**config.mk**
```make
export PLATFORM = asap7
export DESIGN_NAME = idex_issue_buffer_flat
export DESIGN_NICKNAME = d
export VERILOG_FILES = /design/src/rtl/idex_issue_buffer_pkg.sv /design/src/rtl/idex_issue_buffer_if.sv /design/src/rtl/idex_issue_buffer_entry_reg.sv /design/src/rtl/idex_issue_buffer.sv /design/src/flat_wrapper.sv
export SDC_FILE = /design/constraint.sdc
export NUM_CORES = 1
export LEC_CHECK = 0
export BUFFER_PORTS_ARGS = -buffer_cell BUFx2_ASAP7_75t_R
export CAP_MARGIN = 10
export CORE_UTILIZATION = 35
export CORNER = BC
export CTS_BUF_LIST = BUFx4_ASAP7_75t_R BUFx8_ASAP7_75t_R
export DETAILED_ROUTE_END_ITERATION = 8
export PLACE_DENSITY_LB_ADDON = 0.1
export SLEW_MARGIN = 20
export SYNTH_ARGS = -nofsm -noshare
export SYNTH_HDL_FRONTEND = slang
export SYNTH_SLANG_ARGS = --single-unit
```
**constraint.sdc**
```tcl
# times in ps, capacitances in fF
create_clock -name clk -period 300 [get_ports clk]
set_input_delay 45 -clock clk [delete_from_list [all_inputs] [get_ports clk]]
set_output_delay 45 -clock clk [all_outputs]
set_load 10 [all_outputs]
```
**src/rtl/idex_issue_buffer_pkg.sv**
```systemverilog
// ============================================================================
// Module  : pipe_pkg
// Brief   : Shared widths, control bit positions and the ID/EX bundle type.
// Revision: 1.0 - initial release
// ============================================================================
`default_nettype none

package pipe_pkg;

    localparam int PIPE_DW    = 32;
    localparam int PIPE_RW    = 5;
    localparam int WB_W       = 2;
    localparam int M_W        = 3;
    localparam int EX_W       = 4;
    localparam int M_BRANCH   = 2;
    localparam int M_MEMREAD  = 1;
    localparam int M_MEMWRITE = 0;
    localparam int EX_REGDST  = 3;
    localparam int EX_ALUSRC  = 0;
    localparam int BUNDLE_W   = WB_W + M_W + EX_W + 4*PIPE_DW + 2*PIPE_RW;

    typedef struct packed {
        logic [WB_W-1:0]    wb;
        logic [M_W-1:0]     m;
        logic [EX_W-1:0]    ex;
        logic [PIPE_DW-1:0] npc;
        logic [PIPE_DW-1:0] rdata1;
        logic [PIPE_DW-1:0] rdata2;
        logic [PIPE_DW-1:0] sext;
        logic [PIPE_RW-1:0] rt;
        logic [PIPE_RW-1:0] rd;
    } idex_bundle_t;

    typedef enum logic [1:0] {
        EMPTY = 2'd0,
        ONE   = 2'd1,
        TWO   = 2'd2
    } occ_state_t;

    // A buffered load whose destination feeds the instruction now in IF/ID.
    function automatic logic load_use_hit(input idex_bundle_t e,
                                          input logic [PIPE_RW-1:0] rs,
                                          input logic [PIPE_RW-1:0] rt);
        return e.m[M_MEMREAD] && (e.rt != '0) && ((e.rt == rs) || (e.rt == rt));
    endfunction

endpackage

`default_nettype wire

```
**src/rtl/idex_issue_buffer_if.sv**
```systemverilog
// ============================================================================
// Module  : idex_issue_buffer_if
// Brief   : Decode-side and EX-side signals of the ID/EX issue buffer.
// Revision: 1.0 - initial release
// ============================================================================
`default_nettype none

interface idex_issue_buffer_if #(
    parameter int DW = 32,
    parameter int RW = 5
);
    logic          in_valid;
    logic          in_ready;
    logic [1:0]    ctlwb_in;
    logic [2:0]    ctlm_in;
    logic [3:0]    ctlex_in;
    logic [DW-1:0] npc_in;
    logic [DW-1:0] rdata1_in;
    logic [DW-1:0] rdata2_in;
    logic [DW-1:0] sext_in;
    logic [RW-1:0] rt_in;
    logic [RW-1:0] rd_in;

    logic          out_valid;
    logic          out_ready;
    logic [1:0]    wb_ctlout;
    logic [2:0]    m_ctlout;
    logic          regdst;
    logic          alusrc;
    logic [1:0]    aluop;
    logic [DW-1:0] npcout;
    logic [DW-1:0] rdata1out;
    logic [DW-1:0] rdata2out;
    logic [DW-1:0] s_extendout;
    logic [RW-1:0] instrout_2016;
    logic [RW-1:0] instrout_1511;

    logic [RW-1:0] ifid_rs;
    logic [RW-1:0] ifid_rt;
    logic          load_use_stall;
    logic [1:0]    count;

    modport master (
        output in_valid, ctlwb_in, ctlm_in, ctlex_in, npc_in, rdata1_in,
               rdata2_in, sext_in, rt_in, rd_in, out_ready, ifid_rs, ifid_rt,
        input  in_ready, out_valid, wb_ctlout, m_ctlout, regdst, alusrc, aluop,
               npcout, rdata1out, rdata2out, s_extendout, instrout_2016,
               instrout_1511, load_use_stall, count
    );

    modport slave (
        input  in_valid, ctlwb_in, ctlm_in, ctlex_in, npc_in, rdata1_in,
               rdata2_in, sext_in, rt_in, rd_in, out_ready, ifid_rs, ifid_rt,
        output in_ready, out_valid, wb_ctlout, m_ctlout, regdst, alusrc, aluop,
               npcout, rdata1out, rdata2out, s_extendout, instrout_2016,
               instrout_1511, load_use_stall, count
    );
endinterface

`default_nettype wire

```
**src/rtl/idex_issue_buffer_entry_reg.sv**
```systemverilog
// ============================================================================
// Module  : idex_entry_reg
// Brief   : One bundle-wide storage entry with load enable and async clear.
// Revision: 1.0 - initial release
// ============================================================================
`default_nettype none

module idex_entry_reg
    import pipe_pkg::*;
(
    input  wire logic         clk,
    input  wire logic         rst_n,
    input  wire logic         load,
    input  idex_bundle_t      d,
    output idex_bundle_t      q
);
    idex_bundle_t r_q;

    always_ff @(posedge clk or negedge rst_n) begin
        if (!rst_n) begin
            r_q <= '0;
        end else if (load) begin
            r_q <= d;
        end
    end

    assign q = r_q;
endmodule

`default_nettype wire

```
**src/rtl/idex_issue_buffer.sv**
```systemverilog
// ============================================================================
// Module  : idex_issue_buffer
// Brief   : 2-entry skid buffer for the ID/EX bundle with load-use detection.
// Revision: 1.0 - initial release
// ============================================================================
`default_nettype none

module idex_issue_buffer
    import pipe_pkg::*;
#(
    parameter int DW    = 32,
    parameter int RW    = 5,
    parameter int DEPTH = 2
) (
    input  wire logic            clk,
    input  wire logic            rst_n,
    input  wire logic            flush,
    idex_issue_buffer_if.slave   bus
);
    occ_state_t   r_state;
    occ_state_t   w_state_nxt;
    logic         r_in_ready;
    logic         w_push;
    logic         w_pop;
    logic         w_load_head;
    logic         w_load_tail;
    logic         w_head_from_tail;
    idex_bundle_t w_in;
    idex_bundle_t w_head_d;
    idex_bundle_t w_head;
    idex_bundle_t w_tail;

    always_comb begin
        w_in        = '0;
        w_in.wb     = bus.ctlwb_in;
        w_in.m      = bus.ctlm_in;
        w_in.ex     = bus.ctlex_in;
        w_in.npc    = bus.npc_in[DW-1:0];
        w_in.rdata1 = bus.rdata1_in[DW-1:0];
        w_in.rdata2 = bus.rdata2_in[DW-1:0];
        w_in.sext   = bus.sext_in[DW-1:0];
        w_in.rt     = bus.rt_in[RW-1:0];
        w_in.rd     = bus.rd_in[RW-1:0];
    end

    assign w_push = bus.in_valid & r_in_ready;
    assign w_pop  = (r_state != EMPTY) & bus.out_ready;

    // Flush wins over everything; no entry is written on a flush cycle.
    always_comb begin
        w_state_nxt      = r_state;
        w_load_head      = 1'b0;
        w_load_tail      = 1'b0;
        w_head_from_tail = 1'b0;
        if (flush) begin
            w_state_nxt = EMPTY;
        end else begin
            case (r_state)
                EMPTY: begin
                    if (w_push) begin
                        w_state_nxt = ONE;
                        w_load_head = 1'b1;
                    end
                end
                ONE: begin
                    if (w_push && w_pop) begin
                        w_load_head = 1'b1;
                    end else if (w_push) begin
                        w_state_nxt = TWO;
                        w_load_tail = 1'b1;
                    end else if (w_pop) begin
                        w_state_nxt = EMPTY;
                    end
                end
                TWO: begin
                    if (w_pop) begin
                        w_state_nxt      = ONE;
                        w_load_head      = 1'b1;
                        w_head_from_tail = 1'b1;
                    end
                end
                default: w_state_nxt = EMPTY;
            endcase
        end
    end

    always_ff @(posedge clk or negedge rst_n) begin
        if (!rst_n) begin
            r_state    <= EMPTY;
            r_in_ready <= 1'b1;
        end else begin
            r_state    <= w_state_nxt;
            r_in_ready <= (32'(w_state_nxt) < DEPTH);
        end
    end

    assign w_head_d = w_head_from_tail ? w_tail : w_in;

    idex_entry_reg u_head (
        .clk   (clk),
        .rst_n (rst_n),
        .load  (w_load_head),
        .d     (w_head_d),
        .q     (w_head)
    );

    idex_entry_reg u_tail (
        .clk   (clk),
        .rst_n (rst_n),
        .load  (w_load_tail),
        .d     (w_in),
        .q     (w_tail)
    );

    assign bus.in_ready       = r_in_ready;
    assign bus.out_valid      = (r_state != EMPTY);
    assign bus.count          = r_state;
    assign bus.wb_ctlout      = w_head.wb;
    assign bus.m_ctlout       = w_head.m;
    assign bus.regdst         = w_head.ex[EX_REGDST];
    assign bus.aluop          = w_head.ex[2:1];
    assign bus.alusrc         = w_head.ex[EX_ALUSRC];
    assign bus.npcout         = w_head.npc;
    assign bus.rdata1out      = w_head.rdata1;
    assign bus.rdata2out      = w_head.rdata2;
    assign bus.s_extendout    = w_head.sext;
    assign bus.instrout_2016  = w_head.rt;
    assign bus.instrout_1511  = w_head.rd;

    assign bus.load_use_stall = !flush && (
        ((r_state != EMPTY) && load_use_hit(w_head, bus.ifid_rs, bus.ifid_rt)) ||
        ((r_state == TWO)   && load_use_hit(w_tail, bus.ifid_rs, bus.ifid_rt)));
endmodule

`default_nettype wire
```
**src/flat_wrapper.sv**
```systemverilog
// flat-port wrapper written by rule: the top's interface ports become plain ports
module idex_issue_buffer_flat import pipe_pkg::*;
#(
    parameter int DW    = 32,
    parameter int RW    = 5,
    parameter int DEPTH = 2
)
  (clk, rst_n, flush, bus_in_valid, bus_ctlwb_in, bus_ctlm_in, bus_ctlex_in, bus_npc_in, bus_rdata1_in, bus_rdata2_in, bus_sext_in, bus_rt_in, bus_rd_in, bus_out_ready, bus_ifid_rs, bus_ifid_rt, bus_in_ready, bus_out_valid, bus_wb_ctlout, bus_m_ctlout, bus_regdst, bus_alusrc, bus_aluop, bus_npcout, bus_rdata1out, bus_rdata2out, bus_s_extendout, bus_instrout_2016, bus_instrout_1511, bus_load_use_stall, bus_count);
  idex_issue_buffer_if #(.DW(DW), .RW(RW)) bus_i ();
  input  wire logic clk;
  input  wire logic rst_n;
  input  wire logic flush;
  input wire logic [$bits(bus_i.in_valid)-1:0] bus_in_valid;
  input wire logic [$bits(bus_i.ctlwb_in)-1:0] bus_ctlwb_in;
  input wire logic [$bits(bus_i.ctlm_in)-1:0] bus_ctlm_in;
  input wire logic [$bits(bus_i.ctlex_in)-1:0] bus_ctlex_in;
  input wire logic [$bits(bus_i.npc_in)-1:0] bus_npc_in;
  input wire logic [$bits(bus_i.rdata1_in)-1:0] bus_rdata1_in;
  input wire logic [$bits(bus_i.rdata2_in)-1:0] bus_rdata2_in;
  input wire logic [$bits(bus_i.sext_in)-1:0] bus_sext_in;
  input wire logic [$bits(bus_i.rt_in)-1:0] bus_rt_in;
  input wire logic [$bits(bus_i.rd_in)-1:0] bus_rd_in;
  input wire logic [$bits(bus_i.out_ready)-1:0] bus_out_ready;
  input wire logic [$bits(bus_i.ifid_rs)-1:0] bus_ifid_rs;
  input wire logic [$bits(bus_i.ifid_rt)-1:0] bus_ifid_rt;
  output wire logic [$bits(bus_i.in_ready)-1:0] bus_in_ready;
  output wire logic [$bits(bus_i.out_valid)-1:0] bus_out_valid;
  output wire logic [$bits(bus_i.wb_ctlout)-1:0] bus_wb_ctlout;
  output wire logic [$bits(bus_i.m_ctlout)-1:0] bus_m_ctlout;
  output wire logic [$bits(bus_i.regdst)-1:0] bus_regdst;
  output wire logic [$bits(bus_i.alusrc)-1:0] bus_alusrc;
  output wire logic [$bits(bus_i.aluop)-1:0] bus_aluop;
  output wire logic [$bits(bus_i.npcout)-1:0] bus_npcout;
  output wire logic [$bits(bus_i.rdata1out)-1:0] bus_rdata1out;
  output wire logic [$bits(bus_i.rdata2out)-1:0] bus_rdata2out;
  output wire logic [$bits(bus_i.s_extendout)-1:0] bus_s_extendout;
  output wire logic [$bits(bus_i.instrout_2016)-1:0] bus_instrout_2016;
  output wire logic [$bits(bus_i.instrout_1511)-1:0] bus_instrout_1511;
  output wire logic [$bits(bus_i.load_use_stall)-1:0] bus_load_use_stall;
  output wire logic [$bits(bus_i.count)-1:0] bus_count;
  assign bus_i.in_valid = bus_in_valid;
  assign bus_i.ctlwb_in = bus_ctlwb_in;
  assign bus_i.ctlm_in = bus_ctlm_in;
  assign bus_i.ctlex_in = bus_ctlex_in;
  assign bus_i.npc_in = bus_npc_in;
  assign bus_i.rdata1_in = bus_rdata1_in;
  assign bus_i.rdata2_in = bus_rdata2_in;
  assign bus_i.sext_in = bus_sext_in;
  assign bus_i.rt_in = bus_rt_in;
  assign bus_i.rd_in = bus_rd_in;
  assign bus_i.out_ready = bus_out_ready;
  assign bus_i.ifid_rs = bus_ifid_rs;
  assign bus_i.ifid_rt = bus_ifid_rt;
  assign bus_in_ready = bus_i.in_ready;
  assign bus_out_valid = bus_i.out_valid;
  assign bus_wb_ctlout = bus_i.wb_ctlout;
  assign bus_m_ctlout = bus_i.m_ctlout;
  assign bus_regdst = bus_i.regdst;
  assign bus_alusrc = bus_i.alusrc;
  assign bus_aluop = bus_i.aluop;
  assign bus_npcout = bus_i.npcout;
  assign bus_rdata1out = bus_i.rdata1out;
  assign bus_rdata2out = bus_i.rdata2out;
  assign bus_s_extendout = bus_i.s_extendout;
  assign bus_instrout_2016 = bus_i.instrout_2016;
  assign bus_instrout_1511 = bus_i.instrout_1511;
  assign bus_load_use_stall = bus_i.load_use_stall;
  assign bus_count = bus_i.count;
  idex_issue_buffer #(.DW(DW), .RW(RW), .DEPTH(DEPTH)) u_core (.clk(clk), .rst_n(rst_n), .flush(flush), .bus(bus_i));
endmodule
```
## After elaboration in Yosys (flattened, before gate mapping)

Cells that the tools add are included.

| operators by class | value |
|---|---|
| magnitude comparators | 1 |
| eq/ne operators | 6 |
| mux-type cells | 18 |
| bitwise logic cells | 2 |
| reduce and logical (&&, ||, !) cells | 16 |

Operators with widths:

| kind | number |
|---|---|
| $mux 147 | 1 |
| $eq 5x5->1 | 4 |
| $mux 2 | 6 |
| $reduce_bool 5->1 | 2 |
| $mux 1 | 9 |
| $logic_and 1x1->1 | 8 |
| $pmux 2 s3 | 1 |
| $logic_or 1x1->1 | 3 |
| $pmux 1 s3 | 1 |
| $and 1x1->1 | 2 |
| $eq 2x1->1 const B | 1 |
| $eq 2x2->1 const B | 1 |
| $logic_not 2->1 | 1 |
| $lt 2x2->1 const B | 1 |
| $reduce_bool 2->1 | 1 |
| $logic_not 1->1 | 1 |

| word-level totals | value |
|---|---|
| bits in registers | 297 |
| output and inout bits | 152 |
| logic and storage cells | 63 |

## Longest topological paths before layout

Gate-level depths: netlist of run 1.

| depth | value |
|---|---|
| word-level depth | 8 |
| mapped depth | 9 |

## Hierarchy

Synthesis of run 1 repeated with hierarchy kept, for this count alone.

| unflattened totals | value |
|---|---|
| cells, all modules | 1631 |
| area, all modules | 225.626 um^2 |

By module, submodules not included:

| module | instances | cells an instance | area each (um^2) | seq. area each (um^2) |
|---|---|---|---|---|
| idex_entry_reg | 2 | 622 | 92.802 | 55.725 |
| idex_issue_buffer | 1 | 387 | 40.022 | 1.137 |

## Least setup slack after synthesis of run 1

No wires, ideal clock.

| timing | value |
|---|---|
| kind | register -> register |
| start point | reg u_core.r_in_ready (netlist: u_core.bus.in_ready) |
| end point | reg u_core.u_tail.r_q, in the netlist u_core.u_tail.q[0] |
| data arrival time | 201.1 ps |
| setup slack | 84.2 ps |
| cell stages (with the launch flop) | 7 |
| buffers on the path | 3 |
| cells stage by stage | DFFASRHQNx1 > INVx1 > AND5x1 > BUFx3 > BUFx3 > BUFx3 > AO21x1 |

| on the way | value |
|---|---|
| longest elaborated chain between the ends | 5 |
| elaborated cells on any way between the ends | 6 |
| those cells by class | mux (4); bitwise (1); reduce/logical (1) |

RTL lines:

| element | RTL line | source |
|---|---|---|
| start, declared | idex_issue_buffer.sv:22 | `logic r_in_ready;` |
| start signal, assigned | idex_issue_buffer.sv:93 | `r_in_ready <= (32'(w_state_nxt) < DEPTH);` |
| $and 1x1->1 (*) | idex_issue_buffer.sv:46 | `assign w_push = bus.in_valid & r_in_ready;` |
| $mux 1 / $logic_and 1x1->1 (equally long branches) | idex_issue_buffer.sv:68, idex_issue_buffer.sv:66 |  |
| $mux 1 (*) | idex_issue_buffer.sv:66 | `if (w_push && w_pop) begin` |
| $mux 1 (*) | idex_issue_buffer.sv:58 | `case (r_state)` |
| $mux 1 (*) | idex_issue_buffer.sv:55 | `if (flush) begin` |
| end signal, assigned | idex_issue_buffer_entry_reg.sv:21 | `r_q <= '0;` |
| end signal, assigned | idex_issue_buffer_entry_reg.sv:23 | `r_q <= d;` |
| end, declared | idex_issue_buffer_entry_reg.sv:17 | `idex_bundle_t r_q;` |

Mark *: on every way between the ends. The rest lies on a longest branch, timed or not.
A chain may end at the register's enable or synchronous reset.

## Worst setup path in the final report of run 1

| timing | value |
|---|---|
| start point | reg u_core.r_state[0] (netlist: u_core.bus.count[0]) |
| end point | reg u_core.u_head.r_q, in the netlist u_core.u_head.q[54] |

| on the way | value |
|---|---|
| longest elaborated chain between the ends | 6 |
| elaborated cells on any way between the ends | 13 |
| those cells by class | eq/ne (2); mux (7); bitwise (1); reduce/logical (3) |

RTL lines:

| element | RTL line | source |
|---|---|---|
| start, declared | idex_issue_buffer.sv:20 | `occ_state_t r_state;` |
| start signal, assigned | idex_issue_buffer.sv:92 | `r_state <= w_state_nxt;` |
| $reduce_bool 2->1 | idex_issue_buffer.sv:47 | `assign w_pop = (r_state != EMPTY) & bus.out_ready;` |
| $and 1x1->1 | idex_issue_buffer.sv:47 |  |
| $logic_and 1x1->1 / $mux 1 (equally long branches) | idex_issue_buffer.sv:66, idex_issue_buffer.sv:76 |  |
| $mux 1 (on tied branches) | idex_issue_buffer.sv:66, idex_issue_buffer.sv:58 |  |
| $pmux 1 s3 / $mux 1 (equally long branches) | idex_issue_buffer.sv:58, idex_issue_buffer.sv:55 |  |
| $mux 1 / $mux 147 (equally long branches) | idex_issue_buffer.sv:55, idex_issue_buffer.sv:97 |  |
| end signal, assigned | idex_issue_buffer_entry_reg.sv:21 |  |
| end signal, assigned | idex_issue_buffer_entry_reg.sv:23 |  |
| end, declared | idex_issue_buffer_entry_reg.sv:17 |  |

Parallel ways exist; a longest one is shown, timed or not.

==> results_dict.tcl, run 1 <==
set metrics [dict create \
    num_io_pins 314 \
    clockPowerShare 0.242 \
    combPwrFrac 0.337 \
    p_seq_frac 0.421 \
    io_buffers 313 \
    h-tree-depth 2 \
    floorplan.initialDensity 0.3549 \
    ir_drop_v 0.004373 \
    p_sw_frac 0.3574 \
    drtIter0Drc 259 \
    clk_latency_ps 63 \
    cts_resized 0 \
    grt_pass1_wl_um 7718 \
    clock_skew_ps 2.936 \
    die_w_um 26.88 \
    synth_simple_gate_area_share 0.1888 \
    hpwl_um 3430 \
    synth_compound_area_frac 0.1929 \
    min_path_type "primary input to flip-flop" \
    yosys-top-cells-area "DFFASRHQNx1 (52%), AO21x1 (12%), NOR2x1 (12%)" \
    viasPerCell 6.346 \
    slowest_stage "DFFASRHQNx1" \
    power.net_switching_mw 1.925 \
    worstSetupPathType "flip-flop to flip-flop" \
    final_util 0.4461 \
    layout-drive-gt1-share 0.3319 \
    grt_overflow 0 \
    cp-end-kind "flip-flop" \
    fin_setup_tns_ps 0 \
    drt-m2-wl_um 2099 \
    wire_per_inst_um 2.032 \
    rsz0062_at_grt "false" \
    cts_tree "done" \
    period_needed_ps 287.2 \
    maxCapViolCount 0 \
    yosysTopAreaCell "DFFASRHQNx1" \
    setup-violations-final 0 \
    synth_seq_cells 297 \
    wl_m4_um 360 \
    startpoint_type "flip-flop" \
    core-area_um2 610.3 \
    die_height_um 26.88 \
    syn-mean-instance-area_um2 0.1459 \
    cts_made_buffers 38 \
    fmax_mhz 3482 \
    clk_pin_slew_ps 12 \
    grt_max_degree 91 \
    yosys_most_used_dff "DFFASRHQNx1" \
    n_antenna_cell 0 \
    gp_congestion 0.5430 \
    wirelength_um 4938 \
    finalCritPeriodShare 0.9573 \
    worstMarginPinSlew_ps 184.7 \
    finalHoldViolCount 0 \
    nNetsFinal 2394 \
    die_area_um2 722.4 \
    slew_viol_final 0 \
    first_pass_iters 4 \
    yosysMostFrequentCell "DFFASRHQNx1" \
    p_per_area_nw_per_um2 19780 \
    cp_cell_sequence "INVx3, OR4x2, BUFx24, NOR2x1, AO21x1, OA21x2" \
    instances_no_fill 2430 \
    synth_fa_ha_area_frac 0 \
    fillers 3168 \
    cts_setup_buffers 0 \
    worstPathArrival_ps 335 \
    ys_seq_area_frac 0.5197 \
    placedInstanceArea_um2 252.1 \
    synth-async-reset-ratio 1.000 \
    syn_to_final_growth_pct 25.68 \
    crit_required_ps 348 \
    p_int_mw 3.461 \
    syn_area_um2 216.6 \
    vias 15420 \
    track_usage 0.08161 \
    synth_warnings 1 \
    grt_pass1_vias 14534 \
    p_leak_nw 128.7 \
    cts-root-buf "BUFx8" \
    dr_wl_m3_um 2228 \
    rows 91 \
    synth_commonest_cells "DFFASRHQNx1 (297), AO21x1 (296), NOR2x1 (293)" \
    drc 0 \
    cp_max_fo 90 \
    syn_inst 1485 \
    highest_layer "M5" \
    crit_path_max_incr_delay_ps 63 \
    cts.sink_count 297 \
    relSlewSlack 0.4227 \
    synth_cell_types 26 \
    synth_xor_area_frac 0.01481 \
    synth_top_area_share 0.5197 \
    design_area_um2 272.3 \
    cts_max_path_buffers 3 \
    synth_comb_area_leader "compound AO/OA/AOI/OAI gates" \
    outcome "finished clean" \
    placed_cells 2222 \
    drtAntennaViolNets 0 \
]
==> power groups by stage <==
stage | Clock (mW) | Combinational (mW) | Sequential, mW
after detailed placement | 0 | 1.77 | 2.30
after global placement | 0 | 1.77 | 2.29
after floorplan | 0 | 1.44 | 2.26
final | 1.30 | 1.82 | 2.27
after global routing | 1.38 | 1.89 | 2.30
after CTS | 1.33 | 1.83 | 2.27
==> through the flow <==
step / setup slack, ps / total power, mW / hold WS, ps
finish: 12.80 / 5.387 / 7.065
global route: 0.3617 / 5.559 / 1.389
CTS: 7.337 / 5.425 / 1.545
detailed placement: 55.34 / 4.069 / 43.76
global placement: 57.91 / 4.062 / 45.23
floorplan: 84.18 / 3.703 / 19.21
==> cell usage in the layout, fill, tap and decap left out, types with 3 or more instances in the layout <==
| master | instances |
|---|---|
| BUFx8 | 47 |
| INVx2 | 3 |
| OR4x1 | 3 |
| XNOR2x2 | 20 |
| OR3x1 | 4 |
| INVx1 | 150 |
| TIEHIx1 | 297 |
| BUFx6f | 19 |
| DFFASRHQNx1 | 297 |
| BUFx2 | 464 |
| OR5x1 | 4 |
| BUFx3 | 28 |
| NOR2x1 | 293 |
| NAND2x1 | 152 |
| AO21x1 | 296 |
| BUFx4 | 7 |
| OA21x2 | 150 |
==> sequential cells by signal, summed over array words and instances, names as in the netlist <==
signal	flops
u_core.u_head.q	147
u_core.u_tail.q	147
u_core.bus.count	2
u_core.bus.in_ready	1
==> routing by layer <==
layer,track usage,vias to the layer above
M2,0.1975,8580
M3,0.1532,716
M6,0,0
M1,-,5898
M7,0,-
M5,0.02794,0
M4,0.02436,226
==> what timing repair did <==
action,in CTS,in global routing
hold buffers,152,0
setup endpoints to repair,0,0
hold endpoints to repair,195,0
==> layout make-up <==
class	count	area (um^2)	share of cell area
Clock buffer	54	8.938	0.03283
Multi-Input combinational cell	933	86.08	0.3162
Tie cell	297	12.99	0.04771
Clock inverter	2	0.1166	0.0004284
Sequential cell	297	112.6	0.4135
Inverter	153	6.765	0.02485
Timing Repair Buffer	512	39.48	0.1450
Tap cell	182	5.307	0.01949
==> kinds of logic after synthesis <==
group,after synthesis
flip-flops,297
other,1
AO/OA/AOI/OAI,450
buffers and inverters,254
XOR/XNOR,20
AND/OR/NAND/NOR,463
==> path summary, 6_finish.rpt <==
kind | startpoint | endpoint | slack, ps | cells after the start
max in group asynchronous | rst_n | u_core.u_tail.q[110] | 172 | 4
worst min register to register | u_core.u_head.q[24] | u_core.u_head.q[24] | 48 | 2
worst max-delay path | u_core.bus.count[0] | u_core.u_head.q[54] | 13 | 6
min in group asynchronous | rst_n | u_core.u_head.q[6] | 23 | 3
worst min-delay path | bus_sext_in[3] | u_core.u_tail.q[13] | 7 | 3
worst max register to register | u_core.bus.count[0] | u_core.u_head.q[54] | 13 | 6
==> critical path, delay by kind of cell (launching register included) <==
| kind | cells | cell delay [ps] |
|---|---|---|
| AOI/OAI and AO/OA | 2 | 31 |
| buffers and inverters | 2 | 48 |
| DFF | 1 | 63 |
| and+or+nand+nor | 2 | 70 |
No activity file was read; power rests on OpenSTA's default activity.
==> inputs of run 2 (changes only) <==
--- a/config.mk
+++ b/config.mk
@@ -11,7 +11,7 @@
 export CORNER = BC
 export CTS_BUF_LIST = BUFx4_ASAP7_75t_R BUFx8_ASAP7_75t_R
 export DETAILED_ROUTE_END_ITERATION = 8
-export PLACE_DENSITY_LB_ADDON = 0.1
+export PLACE_DENSITY = 0.56
 export SLEW_MARGIN = 20
 export SYNTH_ARGS = -nofsm -noshare
 export SYNTH_HDL_FRONTEND = slang
==> run 2 against run 1 <==
Net effect: non-clock buffer count is 5 higher; cell count up 0.33%; fmax is 0.69% higher; global-route usage shrank 0.10 points; first-iteration DRC count is 31% higher; sequential share of layout area fell by 0.080 points; largest cell class unchanged; critical path depth down 1; core utilization increased by 0.086 points.
==> results_dict.tcl, run 2 (same netlist as run 1, synthesis figures left out) <==
set metrics [dict create \
    grt_pass1_vias 14807 \
    grt_overflow 0 \
    p_seq_frac 0.422 \
    num_io_pins 314 \
    holdPathEnd "u_core.u_tail.q[88]" \
    cp_cell_sequence "XNOR2x2, OR5x1, AO21x1, NAND2x1, BUFx2" \
    ir_drop_v 0.004180 \
    p_sw_frac 0.3578 \
    rrSetupSlack_ps 38 \
    cts_tree "done" \
    hpwl_um 3421 \
    vias 15414 \
    layout-drive-gt1-share 0.3342 \
    finalCritPeriodShare 0.9508 \
    p_per_area_nw_per_um2 19730 \
    min_path_type "primary input to flip-flop" \
    drc 0 \
    cts_setup_buffers 0 \
    r2r.worst_path.cells 6 \
    die_w_um 26.88 \
    grt_max_degree 64 \
    drtIter0Drc 338 \
    fin_setup_tns_ps 0 \
    die_height_um 26.88 \
    track_usage 0.08056 \
    maxCapViolCount 0 \
    p_int_mw 3.457 \
    cp-end-kind "output port" \
    syn_to_final_growth_pct 25.93 \
    h-tree-depth 2 \
    die_area_um2 722.4 \
    gp_congestion 0.5437 \
    hp-start "bus_rdata1_in[14]" \
    clk_pin_slew_ps 12 \
    n_antenna_cell 0 \
    power.net_switching_mw 1.926 \
    outcome "finished clean" \
    rows 91 \
    clock_skew_ps 2.784 \
    post-place-ws_ps 42.86 \
    startpoint_type "flip-flop" \
    crit_path_max_incr_delay_ps 59 \
    slew_viol_final 0 \
    clockPowerShare 0.241 \
    wirelength_um 4846 \
    cts_made_buffers 37 \
    relSlewSlack 0.5555 \
    slowest_stage "DFFASRHQNx1" \
    first_pass_iters 4 \
    hold_depth 3 \
    wire_per_inst_um 1.988 \
    p_leak_nw 129.4 \
    cp_max_fo 5 \
    worstPathArrival_ps 240 \
    drtAntennaViolNets 0 \
    crit_required_ps 255 \
    worstMarginPinSlew_ps 142.2 \
    rsz0062_at_grt "false" \
    final_common_cell "BUFx2" \
    setup_ws_ps 14.75 \
    cts_max_path_buffers 3 \
    period_needed_ps 285.2 \
    floorplan.initialDensity 0.3549 \
    r2r_start "u_core.bus.count[0]" \
    combPwrFrac 0.338 \
    worstSetupPathType "flip-flop to output port" \
    nNetsFinal 2398 \
    viasPerCell 6.322 \
    grt_pass1_wl_um 7671 \
    fmax_mhz 3506 \
    cts.sink_count 297 \
    cts-root-buf "BUFx8" \
    setup-violations-final 0 \
    core-area_um2 610.3 \
    io_buffers 313 \
    finalHoldViolCount 0 \
    r2r-end "u_core.u_head.q[53]" \
    final_cell_mix "BUFx2 (464), DFFASRHQNx1 (297), TIEHIx1 (297)" \
    clk_latency_ps 64 \
]
## run 2: changes by cell type in the layout (fill, tap and decap cells not counted), sizes merged
cell / delta
INV: +2
BUF: +6
## run 2: power by group through the flow
| stage | Combinational (mW) | Sequential (mW) | Clock [mW] |
|---|---|---|---|
| 6_report | 1.82 | 2.27 | 1.30 |
| 5_1_grt | 1.89 | 2.30 | 1.37 |
| 4_1_cts | 1.83 | 2.27 | 1.32 |
| 3_5_place_dp | 1.77 | 2.30 | 0 |
| 3_3_place_gp | 1.77 | 2.29 | 0 |
| 2_1_floorplan | 1.44 | 2.26 | 0 |
## run 2: final cells by class
type / instances / area (um^2)
Clock inverter: 4 / 0.2479
Clock buffer: 55 / 8.894
Multi-Input combinational cell: 933 / 86.08
Sequential cell: 297 / 112.6
Fill cell: 3088 / 337.5
Inverter: 153 / 6.765
Timing Repair Buffer: 517 / 39.92
Tie cell: 297 / 12.99
Tap cell: 182 / 5.307
## run 2: what timing repair did
item | in CTS | in global routing
resized for setup | 0 | 0
hold buffers | 152 | 0
hold endpoints to repair | 193 | 0
endpoints found under the setup margin | 0 | 0
## run 2: stage by stage
stage	cells	total power, mW	area [um^2]	hold WS (ps)	util
global route	2438	5.551	272.8	2.172	0.4470
floorplan	1781	3.703	229.6	19.21	-
finish	2438	5.383	272.8	7.315	0.4470
global placement	2227	4.061	252.6	48.06	0.4138
CTS	2438	5.416	272.8	2.211	0.4470
detailed placement	2227	4.070	252.6	47.71	0.4138
## run 2: worst max-delay path by stage
stage                   startpoint                  end  slack [ps]  cells after the start
2_1_floorplan  u_core.bus.in_ready   u_core.u_tail.q[0]          84                      6
3_3_place_gp         bus_out_ready  u_core.u_head.q[57]          45                      7
3_5_place_dp         bus_out_ready  u_core.u_head.q[56]          43                      7
4_1_cts         u_core.u_tail.q[9]   bus_load_use_stall           9                      5
5_1_grt         u_core.u_head.q[9]   bus_load_use_stall           3                      5
6_report        u_core.u_tail.q[9]   bus_load_use_stall          15                      5
## run 2: per-layer routing
| layer | vias up | part of all wire | wire [um] | global-route usage |
|---|---|---|---|---|
| M3 | 724 | 0.47 | 2267 | 0.1575 |
| M2 | 8545 | 0.40 | 1939 | 0.1854 |
| M6 | 0 | 0 | 0 | 0 |
| M4 | 235 | 0.079 | 382 | 0.02442 |
| M5 | 0 | 0.053 | 256 | 0.02937 |
| M7 | - | 0 | 0 | 0 |
| M1 | 5910 | - | - | - |
## run 2: worst max-delay path, delay by kind of cell (launching register included)
kind / cells / cell delay [ps]
AND/OR/NAND/NOR: 2 / 42
buffers and inverters: 1 / 27
AO/OA/AOI/OAI: 1 / 17
XOR/XNOR: 1 / 31
flip-flops: 1 / 59
